<file path="src/rtl/exu_muldiv_pkg.sv">
// exu_muldiv_pkg: shared types and helpers for the iterative RV32M multiply/divide unit.
//   md_op_e    - operation codes, equal to the RV32M funct3 values
//   md_state_e - unit FSM states
//   XLEN_DEF   - default operand width
//   src1_signed / src2_signed - which operands an op treats as two's complement
package exu_muldiv_pkg;

   localparam int XLEN_DEF = 32;

   typedef enum logic [2:0] {
      MD_MUL    = 3'd0,
      MD_MULH   = 3'd1,
      MD_MULHSU = 3'd2,
      MD_MULHU  = 3'd3,
      MD_DIV    = 3'd4,
      MD_DIVU   = 3'd5,
      MD_REM    = 3'd6,
      MD_REMU   = 3'd7
   } md_op_e;

   typedef enum logic [1:0] {
      ST_IDLE = 2'd0,
      ST_BUSY = 2'd1,
      ST_DONE = 2'd2
   } md_state_e;

   // MUL follows MULH's sign rule; only its low word is returned, which is
   // identical for signed and unsigned products anyway.
   function automatic logic src1_signed(input md_op_e op);
      return op inside {MD_MUL, MD_MULH, MD_MULHSU, MD_DIV, MD_REM};
   endfunction

   function automatic logic src2_signed(input md_op_e op);
      return op inside {MD_MUL, MD_MULH, MD_DIV, MD_REM};
   endfunction

endpackage

</file>
<file path="src/rtl/exu_muldiv_if.sv">
// exu_muldiv_if: request/result handshake bundle between the issuing stage
// and the multiply/divide unit.
//   i_valid/o_ready/i_op/i_src1/i_src2 - request channel
//   i_flush                            - abort any in-flight op
//   o_valid/i_ready/o_result           - result channel
//   o_busy                             - unit holds an op (BUSY or DONE)
// slave = the unit, master = the requester/consumer.
interface exu_muldiv_if #(
   parameter int XLEN = exu_muldiv_pkg::XLEN_DEF
);
   logic            i_valid;
   logic            o_ready;
   logic [2:0]      i_op;
   logic [XLEN-1:0] i_src1;
   logic [XLEN-1:0] i_src2;
   logic            i_flush;
   logic            o_valid;
   logic            i_ready;
   logic [XLEN-1:0] o_result;
   logic            o_busy;

   modport slave (
      input  i_valid, i_op, i_src1, i_src2, i_flush, i_ready,
      output o_ready, o_valid, o_result, o_busy
   );

   modport master (
      output i_valid, i_op, i_src1, i_src2, i_flush, i_ready,
      input  o_ready, o_valid, o_result, o_busy
   );
endinterface

</file>
<file path="src/rtl/exu_muldiv.sv">
// exu_muldiv: iterative RV32M multiply/divide unit.
//   i_clk - rising-edge clock
//   i_rst - synchronous active-high reset
//   md    - exu_muldiv_if.slave handshake bundle (request, flush, result, busy)
// Radix-2 shift-add multiply and restoring divide, one bit per cycle, on
// operand magnitudes; the sign is applied once on the finalize edge.
// Normal ops: accept edge, XLEN iteration edges, one finalize edge.
// Divide-by-zero and signed overflow resolve on the accept edge.
module exu_muldiv
   import exu_muldiv_pkg::*;
#(
   parameter int XLEN = XLEN_DEF
) (
   input  logic        i_clk,
   input  logic        i_rst,
   exu_muldiv_if.slave md
);

   localparam int CNT_W = $clog2(XLEN) + 1;

   md_state_e         state;
   logic [CNT_W-1:0]  cnt;
   md_op_e            op_q;
   logic              neg_q;
   logic              valid_q;
   logic [XLEN-1:0]   result_q;

   // Shared datapath. Multiply: acc = product, mcand = shifting multiplicand,
   // mplier = shifting multiplier. Divide: acc = {rem, quo}, with the
   // dividend shifted in from the low half; mcand[XLEN-1:0] = divisor.
   logic [2*XLEN-1:0] acc;
   logic [2*XLEN-1:0] mcand;
   logic [XLEN-1:0]   mplier;

   // ---------------- request decode ----------------
   md_op_e          op_in;
   logic            s1, s2, neg_in;
   logic [XLEN-1:0] mag1, mag2;
   logic            div_zero, div_ovf, ready_c, accept;

   assign op_in   = md_op_e'(md.i_op);
   assign s1      = src1_signed(op_in) & md.i_src1[XLEN-1];
   assign s2      = src2_signed(op_in) & md.i_src2[XLEN-1];
   assign mag1    = s1 ? (~md.i_src1 + 1'b1) : md.i_src1;
   assign mag2    = s2 ? (~md.i_src2 + 1'b1) : md.i_src2;
   // Remainder takes the dividend's sign; everything else the xor.
   assign neg_in  = (op_in == MD_REM) ? s1 : (s1 ^ s2);

   assign div_zero = md.i_op[2] && (md.i_src2 == '0);
   assign div_ovf  = ((op_in == MD_DIV) || (op_in == MD_REM)) &&
                     (md.i_src1 == {1'b1, {(XLEN-1){1'b0}}}) &&
                     (md.i_src2 == '1);

   assign ready_c = (state == ST_IDLE) & ~md.i_flush & ~i_rst;
   assign accept  = md.i_valid & ready_c;

   // ---------------- divide step ----------------
   // Shifted partial remainder needs XLEN+1 bits; one extra bit in the trial
   // acts as the borrow. A restored remainder is always below the divisor,
   // so it fits back into XLEN bits.
   logic [XLEN:0]     rem_sh;
   logic [XLEN+1:0]   trial;
   logic [2*XLEN-1:0] div_next;
   logic              unused_bits;

   assign rem_sh   = acc[2*XLEN-1:XLEN-1];
   assign trial    = {1'b0, rem_sh} - {2'b00, mcand[XLEN-1:0]};
   assign div_next = trial[XLEN+1] ? {rem_sh[XLEN-1:0], acc[XLEN-2:0], 1'b0}
                                   : {trial[XLEN-1:0],  acc[XLEN-2:0], 1'b1};
   assign unused_bits = ^{rem_sh[XLEN], trial[XLEN]};

   // ---------------- finalize ----------------
   function automatic logic [2*XLEN-1:0] cneg(input logic [2*XLEN-1:0] v, input logic n);
      return n ? (~v + 1'b1) : v;
   endfunction

   logic [2*XLEN-1:0] fin_src, fin;
   logic [XLEN-1:0]   fin_word;

   // Divide results are zero-extended before negation; the low word of the
   // 2*XLEN negate equals the XLEN negate.
   assign fin_src  = !op_q[2] ? acc
                   : (op_q[1] ? {{XLEN{1'b0}}, acc[2*XLEN-1:XLEN]}
                              : {{XLEN{1'b0}}, acc[XLEN-1:0]});
   assign fin      = cneg(fin_src, neg_q);
   assign fin_word = (op_q[2] || (op_q == MD_MUL)) ? fin[XLEN-1:0] : fin[2*XLEN-1:XLEN];

   // ---------------- FSM ----------------
   always_ff @(posedge i_clk) begin
      if (i_rst) begin
         state    <= ST_IDLE;
         cnt      <= '0;
         op_q     <= MD_MUL;
         neg_q    <= 1'b0;
         valid_q  <= 1'b0;
         result_q <= '0;
         acc      <= '0;
         mcand    <= '0;
         mplier   <= '0;
      end else if (md.i_flush) begin
         state   <= ST_IDLE;
         cnt     <= '0;
         valid_q <= 1'b0;
      end else begin
         case (state)
            ST_IDLE: begin
               if (accept) begin
                  op_q  <= op_in;
                  neg_q <= neg_in;
                  if (div_zero) begin
                     result_q <= md.i_op[1] ? md.i_src1 : '1;
                     valid_q  <= 1'b1;
                     state    <= ST_DONE;
                  end else if (div_ovf) begin
                     result_q <= md.i_op[1] ? '0 : md.i_src1;
                     valid_q  <= 1'b1;
                     state    <= ST_DONE;
                  end else begin
                     cnt   <= CNT_W'(XLEN);
                     state <= ST_BUSY;
                     if (md.i_op[2]) begin
                        acc   <= {{XLEN{1'b0}}, mag1};
                        mcand <= {{XLEN{1'b0}}, mag2};
                     end else begin
                        acc    <= '0;
                        mcand  <= {{XLEN{1'b0}}, mag1};
                        mplier <= mag2;
                     end
                  end
               end
            end
            ST_BUSY: begin
               if (cnt != '0) begin
                  cnt <= cnt - CNT_W'(1);
                  if (op_q[2]) begin
                     acc <= div_next;
                  end else begin
                     if (mplier[0]) acc <= acc + mcand;
                     mcand  <= mcand << 1;
                     mplier <= mplier >> 1;
                  end
               end else begin
                  result_q <= fin_word;
                  valid_q  <= 1'b1;
                  state    <= ST_DONE;
               end
            end
            ST_DONE: begin
               if (md.i_ready) begin
                  valid_q <= 1'b0;
                  state   <= ST_IDLE;
               end
            end
            default: state <= ST_IDLE;
         endcase
      end
   end

   assign md.o_ready  = ready_c;
   assign md.o_valid  = valid_q;
   assign md.o_result = result_q;
   assign md.o_busy   = (state != ST_IDLE);

endmodule

</file>
<file path="src/flat_wrapper.sv">
// flat-port wrapper written by rule: the top's interface ports become plain ports
module exu_muldiv_flat import exu_muldiv_pkg::*;
#(
   parameter int XLEN = XLEN_DEF
)
  (i_clk, i_rst, md_i_valid, md_i_op, md_i_src1, md_i_src2, md_i_flush, md_i_ready, md_o_ready, md_o_valid, md_o_result, md_o_busy);
  exu_muldiv_if #(.XLEN(XLEN)) md_i ();
  input  logic i_clk;
  input  logic i_rst;
  input wire logic [$bits(md_i.i_valid)-1:0] md_i_valid;
  input wire logic [$bits(md_i.i_op)-1:0] md_i_op;
  input wire logic [$bits(md_i.i_src1)-1:0] md_i_src1;
  input wire logic [$bits(md_i.i_src2)-1:0] md_i_src2;
  input wire logic [$bits(md_i.i_flush)-1:0] md_i_flush;
  input wire logic [$bits(md_i.i_ready)-1:0] md_i_ready;
  output wire logic [$bits(md_i.o_ready)-1:0] md_o_ready;
  output wire logic [$bits(md_i.o_valid)-1:0] md_o_valid;
  output wire logic [$bits(md_i.o_result)-1:0] md_o_result;
  output wire logic [$bits(md_i.o_busy)-1:0] md_o_busy;
  assign md_i.i_valid = md_i_valid;
  assign md_i.i_op = md_i_op;
  assign md_i.i_src1 = md_i_src1;
  assign md_i.i_src2 = md_i_src2;
  assign md_i.i_flush = md_i_flush;
  assign md_i.i_ready = md_i_ready;
  assign md_o_ready = md_i.o_ready;
  assign md_o_valid = md_i.o_valid;
  assign md_o_result = md_i.o_result;
  assign md_o_busy = md_i.o_busy;
  exu_muldiv #(.XLEN(XLEN)) u_core (.i_clk(i_clk), .i_rst(i_rst), .md(md_i));
endmodule
</file>
<file path="config.mk">
export PLATFORM = ihp-sg13g2
export DESIGN_NAME = exu_muldiv_flat
export DESIGN_NICKNAME = d
export VERILOG_FILES = /design/src/rtl/exu_muldiv_pkg.sv /design/src/rtl/exu_muldiv_if.sv /design/src/rtl/exu_muldiv.sv /design/src/flat_wrapper.sv
export SDC_FILE = /design/constraint.sdc
export NUM_CORES = 1
export LEC_CHECK = 0
export ABC_AREA = 1
export BUFFER_PORTS_ARGS = -buffer_cell sg13g2_buf_2
export CORE_UTILIZATION = 60
export CTS_CLUSTER_SIZE = 5
export DETAILED_ROUTE_END_ITERATION = 12
export PLACE_DENSITY_LB_ADDON = 0.1
export SYNTH_ARGS = -nofsm -noshare
export SYNTH_HDL_FRONTEND = slang
export SYNTH_SLANG_ARGS = --single-unit
</file>
<file path="constraint.sdc">
create_clock -name i_clk -period 5.55 [get_ports i_clk]
set_input_delay 0.555 -clock i_clk [delete_from_list [all_inputs] [get_ports i_clk]]
set_output_delay 0.555 -clock i_clk [all_outputs]
set_load 0.01 [all_outputs]
</file>
==> reports/qor.csv, run 1 <==
stage,metric,value,unit
global_route,global-route usage over all layers,0.1518,
finish,"commonest non-fill, non-tap cells in the layout","497 x a21oi_1, 449 x nand2_1, 379 x nor2_1",
drt,wire per inst,26.60,um
global_route,antenna violations before repair,0,
power,LEAKAGE,1308,nW
global_route,grt ovf,0,
timing,TNS Setup,0,ps
critical_path,"most used cell, CP",nor2_1,
synthesis,Synth Register Bits,205,
clocking,number of H-tree branching levels,3,
critical_path,endpoint class of the critical path,flip-flop,
drt,Antenna Nets Post-Route,0,
timing,Setup WS post-layout,491.1,ps
timing,slew margin rel.,0.8032,
drt,final WL,90380,um
drt,Detailed Routing Iterations Pass 1,6,
finish,fin nets,3465,
clocking,clock sink total,205,
power,P per Cell Area,121.2,mW/mm^2
outcome,status,"finished, final reports clean",
critical_path,startpoint types,input port,
finish,area grow syn2layout,11.68,%
placed_design,Placed Area,0.03657,sq mm
clocking,clk buf depth,3,
power,maximum VDD drop,5037,uV
timing,max-fanout violation count,0,
die,tap cell count,0,
timing,RSZ-0062 raised after global routing,false,
synthesis,Ys Warns,1,
die,Die W,276.1,um
critical_path,CP arrival,5250,ps
drt,DRC Markers,0,
finish,"leading cell type in the layout, fill and taps excluded",a21oi_1,
global_route,global-route wire length before repair,137400,um
finish,fill cell count,3098,
finish,final instance area,0.03896,sq mm
placed_design,gp weighted congestion,0.5338,
drt,via count,21850,
timing,"Hold Vio Cnt, Final",0,
synthesis,mapped cell area,0.03488,sq mm
timing,Worst Tran Pin Value,493.5,ps
critical_path,critical path peak fanout,8,
timing,Worst Clk Skew,9.855,ps
critical_path,Crit path required time,5740,ps
run,Max-Cap Viols,0,
clocking,hold buffer count at cts,0,
drt,number of vias per cell,6.431,
timing,fin. max-slew vios,0,
clocking,Worst-path clk slew,20,ps
worst_hold_path,Worst Hold Class,flip-flop to flip-flop,
synthesis,"Seq/Total Area, Yosys",0.2879,
finish,fraction of layout cells with a size suffix above 1,0.06092,
clocking,setup repair bufs after CTS,0,
placed_design,IO Port Bufs,106,
clocking,Post-CTS Resized,0,
die,I/O pin count,107,
clocking,CTS tree,done,
timing,fin crit share,0.9115,
critical_path,kind of critical path,input port to flip-flop,
timing,final setup fails,0,
timing,worst hold margin,302.5,ps
synthesis,Synth Area per Inst,11.33,sq um
die,num rows,63,
synthesis,unique cell type count in the Yosys netlist,36,
critical_path,Slowest cell on crit path,buf_1,
placed_design,Setup WS pre-CTS,471.7,ps
critical_path,largest stage delay on the critical path,320,ps
drt,initial DRC count,1826,
global_route,largest net degree at the start of global routing,9,
finish,Ant. Diodes,0,
clocking,later-pin clock latency in the skew report,330,ps
clocking,CTS root buf,buf_8,
clocking,total CTS buffers,50,
die,die footprint,0.07624,sq mm
die,Die Height,276.1,um
timing,minimum clock period,5059,ps
die,Placeable Area,0.05727,sq mm
timing,Max Freq,197.7,MHz
global_route,vias in the first global route,20500,
synthesis,Cells after Synth,3079,
die,Starting Density,0.6091,
placed_design,hpwl dp,73660,um
registers in the layout (all words and copies together), names as in the netlist:
signal	flops
u_core.cnt	6
u_core.neg_q	1
u_core.mcand	64
u_core.md.o_valid	1
u_core.op_q	3
u_core.md.o_result	32
u_core.acc	64
u_core.state	2
u_core.mplier	32
synthesized netlist by cell type:
library cell / count / area (sq um)
a21o_1: 18 / 228.6
a21oi_1: 497 / 4509
a21oi_2: 1 / 14.52
a221oi_1: 62 / 899.9
a22oi_1: 21 / 227.8
and2_1: 12 / 108.9
and3_1: 6 / 76.20
and4_1: 1 / 14.52
buf_1: 223 / 1618
buf_2: 19 / 172.4
buf_4: 16 / 232.2
buf_8: 16 / 377.4
dfrbpq_1: 205 / 10040
inv_1: 313 / 1704
inv_2: 6 / 43.55
inv_4: 1 / 10.89
mux2_1: 1 / 18.14
nand2_1: 449 / 3259
nand2_2: 10 / 108.9
nand2b_1: 56 / 508.0
nand3_1: 118 / 1070
nand3b_1: 16 / 203.2
nand4_1: 13 / 141.5
nor2_1: 379 / 2751
nor2_2: 15 / 163.3
nor2b_1: 58 / 526.2
nor2b_2: 2 / 25.40
nor3_1: 85 / 771.1
nor3_2: 6 / 97.98
nor4_1: 3 / 32.66
nor4_2: 1 / 21.77
o21ai_1: 293 / 2658
or2_1: 5 / 45.36
tiehi: 1 / 7.258
xnor2_1: 118 / 1713
xor2_1: 33 / 479.0
area by class of cell:
cell class	instances	area [sq um]	area share
Multi-Input combinational cell	2279	20670	0.5307
Sequential cell	205	10040	0.2578
Tie cell	205	1488	0.03819
Inverter	320	1758	0.04513
Timing Repair Buffer	332	2605	0.06688
Clock buffer	57	2390	0.06134
power by group:
part	total (mW)	internal (mW)	switching, mW
clock	1.96	1.36	0.598
sequential	2.10	2.06	0.0392
combinational	0.657	0.216	0.440
total	4.72	3.64	1.08
metrics by stage:
stage          instances    util  total power, mW
2_1_floorplan       3283       -            2.587
3_3_place_gp        3341  0.6385            2.735
6_report            3398  0.6803            4.722
3_5_place_dp        3341  0.6385            2.751
4_1_cts             3398  0.6803            4.696
5_1_grt             3398  0.6803            4.852
worst paths after layout:
check / from / endpoint / slack, ps / depth (start not counted)
setup / recovery: md_i_src1[0] / u_core.acc[36] / 490 / 40
hold / removal: u_core.mplier[24] / u_core.mplier[24] / 300 / 2
setup reg to reg: u_core.op_q[2] / u_core.md.o_result[28] / 740 / 28
hold reg to reg: u_core.mplier[24] / u_core.mplier[24] / 300 / 2
logic make-up (layout without fill, tap and decap cells):
logic type,Yosys count,in the layout,share of synthesized area
flops,205,205,0.2879
simple gates,1235,1235,0.2845
xor+xnor,151,151,0.06284
compound gates,892,892,0.2448
buf+inv,594,709,0.1192
other cells,1,205,0.0002081
mux,1,1,0.0005202
per-layer routing:
metal / routed length, um / track usage / share of wire
Metal4: 9415 / 0.01402 / 0.10
Metal5: 353 / 0.001535 / 0.0039
Metal2: 42530 / 0.3757 / 0.47
Metal3: 38090 / 0.2317 / 0.42
critical path, delay by kind of cell:
kind	cells	cell delay, ps
and+or+nand+nor	28	3190
buffers and inverters	10	1210
AOI/OAI and AO/OA	2	280
Note: power is estimated with default switching activity, not from simulation.
==> run 2, diff against run 1 <==
--- a/config.mk
+++ b/config.mk
@@ -10,7 +10,7 @@
 export CORE_UTILIZATION = 60
 export CTS_CLUSTER_SIZE = 5
 export DETAILED_ROUTE_END_ITERATION = 12
-export PLACE_DENSITY_LB_ADDON = 0.1
+export PLACE_DENSITY_LB_ADDON = 0.2
 export SYNTH_ARGS = -nofsm -noshare
 export SYNTH_HDL_FRONTEND = slang
 export SYNTH_SLANG_ARGS = --single-unit
==> reports/qor.csv, run 2 (synthesis results as in run 1) <==
stage,metric,value,unit,change
outcome,status,"finished, final reports clean",,
timing,final setup fails,0,,unchanged
timing,minimum clock period,5151,ps,+92.20 ps
critical_path,FF-to-FF path depth,30,,+7.1%
critical_path,Critical R2R Launch,u_core.op_q[1],,
global_route,global-route wire length before repair,138200,um,+0.56%
die,die footprint,0.07624,sq mm,unchanged
die,Die W,276.1,um,unchanged
finish,"leading cell type in the layout, fill and taps excluded",a21oi_1,,
worst_hold_path,Worst Hold Class,flip-flop to flip-flop,,
timing,slew margin rel.,0.8073,,+0.004133
finish,fraction of layout cells with a size suffix above 1,0.06107,,+0.0001505
drt,Antenna Nets Post-Route,0,,unchanged
drt,DRC Markers,0,,unchanged
power,P per Cell Area,121.2,mW/mm^2,about the same
critical_path,critical path peak fanout,8,,unchanged
timing,Worst Tran Pin Value,483.2,ps,-10.36 ps
drt,via count,22100,,+1.2%
die,tap cell count,0,,unchanged
timing,Max Freq,194.1,MHz,-1.8%
power,maximum VDD drop,4584,uV,-9.0%
global_route,antenna violations before repair,0,,unchanged
finish,Top Registers,"u_core.acc x64, u_core.mcand x64",,
critical_path,kind of critical path,flip-flop to flip-flop,,
critical_path,endpoint class of the critical path,flip-flop,,
finish,area grow syn2layout,11.85,%,
critical_path,r2r endpoint,u_core.md.o_result[30],,
critical_path,largest stage delay on the critical path,390,ps,+70 ps
clocking,CTS root buf,buf_8,,
drt,wire per inst,26.64,um,+0.17%
clocking,clk buf depth,3,,unchanged
finish,post-layout util,0.6813,,+0.001045
drt,final WL,90740,um,+0.40%
run,Max-Cap Viols,0,,unchanged
power,Psw,1.083,mW,+0.54%
drt,initial DRC count,1876,,+2.7%
power,Clock Power Share,0.415,,about the same
global_route,grt ovf,0,,unchanged
critical_path,Crit path required time,5750,ps,about the same
placed_design,gp weighted congestion,0.5604,,+5.0%
clocking,CTS tree,done,,
timing,RSZ-0062 raised after global routing,false,,
critical_path,CP startpoint,u_core.op_q[1],,
power,power share of the combinational group,0.140,,about the same
timing,"Hold Vio Cnt, Final",0,,unchanged
timing,fin. max-slew vios,0,,unchanged
clocking,hold buffer count at cts,0,,unchanged
power,Internal Power,3.644,mW,about the same
global_route,largest net degree at the start of global routing,9,,unchanged
power,LEAKAGE,1304,nW,-0.26%
finish,fin nets,3473,,+0.23%
drt,DR WL Metal3,37690,um,-1.0%
drt,Detailed Routing Iterations Pass 1,6,,unchanged
clocking,Post-CTS Resized,0,,unchanged
finish,area of the multi-input gates,0.02067,sq mm,unchanged
clocking,number of H-tree branching levels,3,,unchanged
clocking,clock sink total,205,,unchanged
critical_path,startpoint types,flip-flop,,
placed_design,hpwl dp,73770,um,+0.15%
timing,Worst Clk Skew,18.22,ps,+8.368 ps
die,Starting Density,0.6091,,unchanged
timing,max-fanout violation count,0,,unchanged
die,Die Height,276.1,um,unchanged
critical_path,CP arrival,5360,ps,+110 ps
drt,WL Metal4,9890,um,+5.0%
finish,"commonest non-fill, non-tap cells in the layout","497 x a21oi_1, 449 x nand2_1, 379 x nor2_1",,
clocking,setup repair bufs after CTS,0,,unchanged
placed_design,IO Port Bufs,106,,unchanged
clocking,total CTS buffers,50,,unchanged
global_route,vias in the first global route,20540,,+0.20%
finish,Ant. Diodes,0,,unchanged
finish,FF+latch area,0.01004,sq mm,unchanged
critical_path,FF-to-FF setup slack,400,ps,-340 ps
power,Sw Ratio,0.2291,,+0.0009133
global_route,global-route usage over all layers,0.1526,,+0.0008118
power,Seq pwr share,0.444,,about the same
worst_hold_path,Hold Crit Start,u_core.mplier[3],,
die,I/O pin count,107,,unchanged
die,num rows,63,,unchanged
clocking,Worst-path clk slew,30,ps,about the same
critical_path,Slowest cell on crit path,nand4_1,,
clocking,later-pin clock latency in the skew report,330,ps,about the same
critical_path,CP endpoint,u_core.md.o_result[30],,
timing,TNS Setup,0,ps,unchanged
timing,fin crit share,0.9281,,+0.01661
drt,Metal2 wire length,42850,um,+0.76%
die,Placeable Area,0.05727,sq mm,unchanged
finish,fill cell count,3097,,-0.032%
drt,number of vias per cell,6.490,,+0.92%
## run 2: changes by cell type in the layout (fill, tap and decap cells not counted), sizes merged
cell  change
buf       +8
## run 2: per-layer routing
| layer | vias up | part of all wire | GRT usage |
|---|---|---|---|
| Metal4 | 25 | 0.11 | 0.01379 |
| Metal2 | 10090 | 0.47 | 0.3849 |
| Metal3 | 1287 | 0.42 | 0.2286 |
| Metal1 | 10700 | - | - |
| Metal5 | - | 0.0035 | 0.0005418 |
## run 2: power by group through the flow
stage	sequential, mW	combinational (mW)	clock [mW]
after floorplan	2.09	0.500	0
after global placement	2.11	0.618	0
after detailed placement	2.12	0.638	0
after CTS	2.10	0.644	1.96
after global routing	2.11	0.729	2.03
final	2.10	0.663	1.96
## run 2: through the flow
step | worst slack [ps] | area, sq um | std cells | hold WS, ps | power (mW)
4_1_cts | 620.4 | 39020 | 3406 | 288.9 | 4.705
5_1_grt | 58.79 | 39020 | 3406 | 303.1 | 4.862
2_1_floorplan | 1710 | 36360 | 3283 | 266.1 | 2.587
3_5_place_dp | 495.2 | 36630 | 3349 | 281.5 | 2.754
6_report | 398.9 | 39020 | 3406 | 284.1 | 4.728
3_3_place_gp | 703.7 | 36630 | 3349 | 279.3 | 2.733
## run 2: worst max-delay path, delay by kind of cell, from the launching register on
kind / cells / cell delay [ps]
and+or+nand+nor: 26 / 4230
buffers and inverters: 2 / 340
DFF: 1 / 230
AOI/OAI and AO/OA: 2 / 230
## run 2: layout make-up
cell class                      instances  share of cell area
Clock buffer                           57             0.06124
Tie cell                              205             0.03813
Multi-Input combinational cell       2279              0.5299
Sequential cell                       205              0.2574
Inverter                              320             0.04506
Timing Repair Buffer                  340             0.06831
## run 2: worst min path at each step
stage	endpoint	slack (ps)	cells after the start
after floorplan	u_core.mplier[3]	270	2
after global placement	u_core.mplier[3]	280	2
after detailed placement	u_core.mplier[3]	280	2
after CTS	u_core.mplier[3]	290	2
after global routing	u_core.mplier[4]	300	2
final	u_core.mplier[3]	280	2
==> run 3, diff against run 2 <==
--- a/config.mk
+++ b/config.mk
@@ -11,6 +11,7 @@
 export CTS_CLUSTER_SIZE = 5
 export DETAILED_ROUTE_END_ITERATION = 12
 export PLACE_DENSITY_LB_ADDON = 0.2
+export RECOVER_POWER = 50
 export SYNTH_ARGS = -nofsm -noshare
 export SYNTH_HDL_FRONTEND = slang
 export SYNTH_SLANG_ARGS = --single-unit
==> reports/qor.csv, run 3 (synthesis results as in run 1) <==
stage,metric,value,unit,change
finish,fin nets,3473,,unchanged
critical_path,Crit path required time,5750,ps,about the same
finish,"leading cell type in the layout, fill and taps excluded",a21oi_1,,
global_route,Metal2 Use GR,0.3849,,unchanged
critical_path,FF-to-FF setup slack,430,ps,+30 ps
clocking,Post-CTS Resized,0,,unchanged
outcome,status,"finished, final reports clean",,
clocking,hold buffer count at cts,0,,unchanged
critical_path,CP arrival,5330,ps,-30 ps
placed_design,Cells after DPL,3349,,unchanged
drt,number of vias per cell,6.500,,+0.16%
clocking,later-pin clock latency in the skew report,330,ps,about the same
finish,fill cell count,3122,,+0.81%
critical_path,"most used cell, CP",nand2_2,,
power,Seq pwr share,0.444,,about the same
critical_path,startpoint types,flip-flop,,
critical_path,FF-to-FF path depth,32,,+6.7%
drt,Antenna Nets Post-Route,0,,unchanged
timing,TNS Setup,0,ps,unchanged
placed_design,Setup WS pre-CTS,495.2,ps,unchanged
finish,fraction of layout cells with a size suffix above 1,0.04610,,-0.01497
power,Internal Power,3.643,mW,about the same
die,Starting Density,0.6091,,unchanged
clocking,CTS root buf,buf_8,,
timing,fin crit share,0.9232,,-0.004920
global_route,vias in the first global route,20540,,unchanged
global_route,largest net degree at the start of global routing,9,,unchanged
clocking,Worst-path clk slew,30,ps,about the same
die,I/O pin count,107,,unchanged
critical_path,Slowest cell on crit path,nand4_1,,
timing,Worst Tran Pin Value,474.7,ps,-8.515 ps
clocking,setup repair bufs after CTS,0,,unchanged
finish,Ant. Diodes,0,,unchanged
placed_design,hpwl dp,73770,um,unchanged
clocking,number of H-tree branching levels,3,,unchanged
timing,Worst Clk Skew,17.25,ps,-0.9683 ps
global_route,global-route usage over all layers,0.1526,,unchanged
critical_path,critical path peak fanout,8,,unchanged
global_route,antenna violations before repair,0,,unchanged
worst_hold_path,Hold Path Depth,2,,unchanged
power,Power Total,4.728,mW,about the same
power,Sw Ratio,0.2292,,about the same
drt,wire per inst,26.65,um,about the same
timing,worst hold margin,284.2,ps,+0.06800 ps
clocking,CTS tree,done,,
placed_design,gp weighted congestion,0.5604,,unchanged
timing,Setup WS post-layout,426.2,ps,+27.30 ps
critical_path,largest stage delay on the critical path,400,ps,about the same
timing,final setup fails,0,,unchanged
power,Psw,1.083,mW,about the same
worst_hold_path,Worst Hold Class,flip-flop to flip-flop,,
clocking,total CTS buffers,50,,unchanged
drt,final WL,90760,um,about the same
drt,initial DRC count,2016,,+7.5%
die,Die Height,276.1,um,unchanged
global_route,GR Layer Usage Metal3,0.2286,,unchanged
die,Placeable Area,0.05727,sq mm,unchanged
timing,minimum clock period,5124,ps,-27.30 ps
clocking,clk buf depth,3,,unchanged
global_route,Top Usage Layer GRT,Metal2,,
run,Max-Cap Viols,0,,unchanged
finish,Final Non-Filler Cells,3406,,unchanged
power,Clock Power Share,0.416,,about the same
critical_path,endpoint class of the critical path,flip-flop,,
global_route,routing usage on Metal4,0.01379,,unchanged
finish,area grow syn2layout,11.55,%,
timing,RSZ-0062 raised after global routing,false,,
timing,"Hold Vio Cnt, Final",0,,unchanged
finish,"commonest non-fill, non-tap cells in the layout","497 x a21oi_1, 450 x nand2_1, 386 x nor2_1",,
finish,Top Registers,"u_core.acc x64, u_core.mcand x64",,
drt,DRC Markers,0,,unchanged
die,num rows,63,,unchanged
die,Die W,276.1,um,unchanged
power,power share of the combinational group,0.140,,about the same
die,tap cell count,0,,unchanged
clocking,clock sink total,205,,unchanged
timing,slew margin rel.,0.8107,,+0.003396
global_route,global-route wire length before repair,138200,um,unchanged
die,die footprint,0.07624,sq mm,unchanged
global_route,grt ovf,0,,unchanged
power,maximum VDD drop,4621,uV,+0.80%
power,P per Cell Area,121.5,mW/mm^2,+0.26%
timing,Max Freq,195.2,MHz,+0.53%
power,LEAKAGE,1303,nW,-0.12%
placed_design,IO Port Bufs,106,,unchanged
drt,Detailed Routing Iterations Pass 1,5,,-1
timing,max-fanout violation count,0,,unchanged
critical_path,kind of critical path,flip-flop to flip-flop,,
drt,via count,22140,,+0.16%
timing,fin. max-slew vios,0,,unchanged
[run 3: cell types whose count changed in the layout (fill, tap and decap cells not counted), moves of 2 or more]
| cell | before | now |
|---|---|---|
| buf_1 | 231 | 272 |
| buf_2 | 109 | 68 |
| inv_1 | 313 | 315 |
| inv_2 | 6 | 4 |
| nor2_1 | 379 | 386 |
| nor2_2 | 15 | 8 |
[run 3: final cells by class]
class	instances	area (sq um)	area share
flip-flops and latches	205	10040	0.2581
multi-input cells	2279	20640	0.5306
repair buffers	340	2591	0.06659
clock buffers	57	2390	0.06141
inverters	320	1755	0.04509
tie cells	205	1488	0.03824
[run 3: worst paths after layout]
| kind | start | endpoint |
|---|---|---|
| min | u_core.mplier[3] | u_core.mplier[3] |
| min reg2reg | u_core.mplier[3] | u_core.mplier[3] |
| max reg2reg | u_core.op_q[1] | u_core.md.o_result[30] |
| max | u_core.op_q[1] | u_core.md.o_result[30] |
[run 3: per-stage QoR]
step	area, sq um	util
detailed placement	36630	0.6396
global route	38910	0.6794
CTS	39020	0.6813
global placement	36630	0.6396
floorplan	36360	-
finish	38910	0.6794
[run 3: power groups by stage]
stage | registers (mW) | clock network (mW) | logic, mW
global placement | 2.11 | 0 | 0.618
detailed placement | 2.12 | 0 | 0.638
floorplan | 2.09 | 0 | 0.500
global route | 2.11 | 2.03 | 0.727
finish | 2.10 | 1.96 | 0.662
CTS | 2.10 | 1.96 | 0.644
[run 3: per-layer routing]
metal,vias up,routed length (um)
Metal5,-,288
Metal4,33,9843
Metal3,1323,37810
Metal2,10090,42810
Metal1,10690,-
[run 3: worst max-delay path: cells and delay by family (launching register included)]
| kind | cells | cell delay [ps] |
|---|---|---|
| DFF | 1 | 230 |
| buffers and inverters | 1 | 160 |
| AOI/OAI and AO/OA | 2 | 230 |
| and+or+nand+nor | 29 | 4370 |
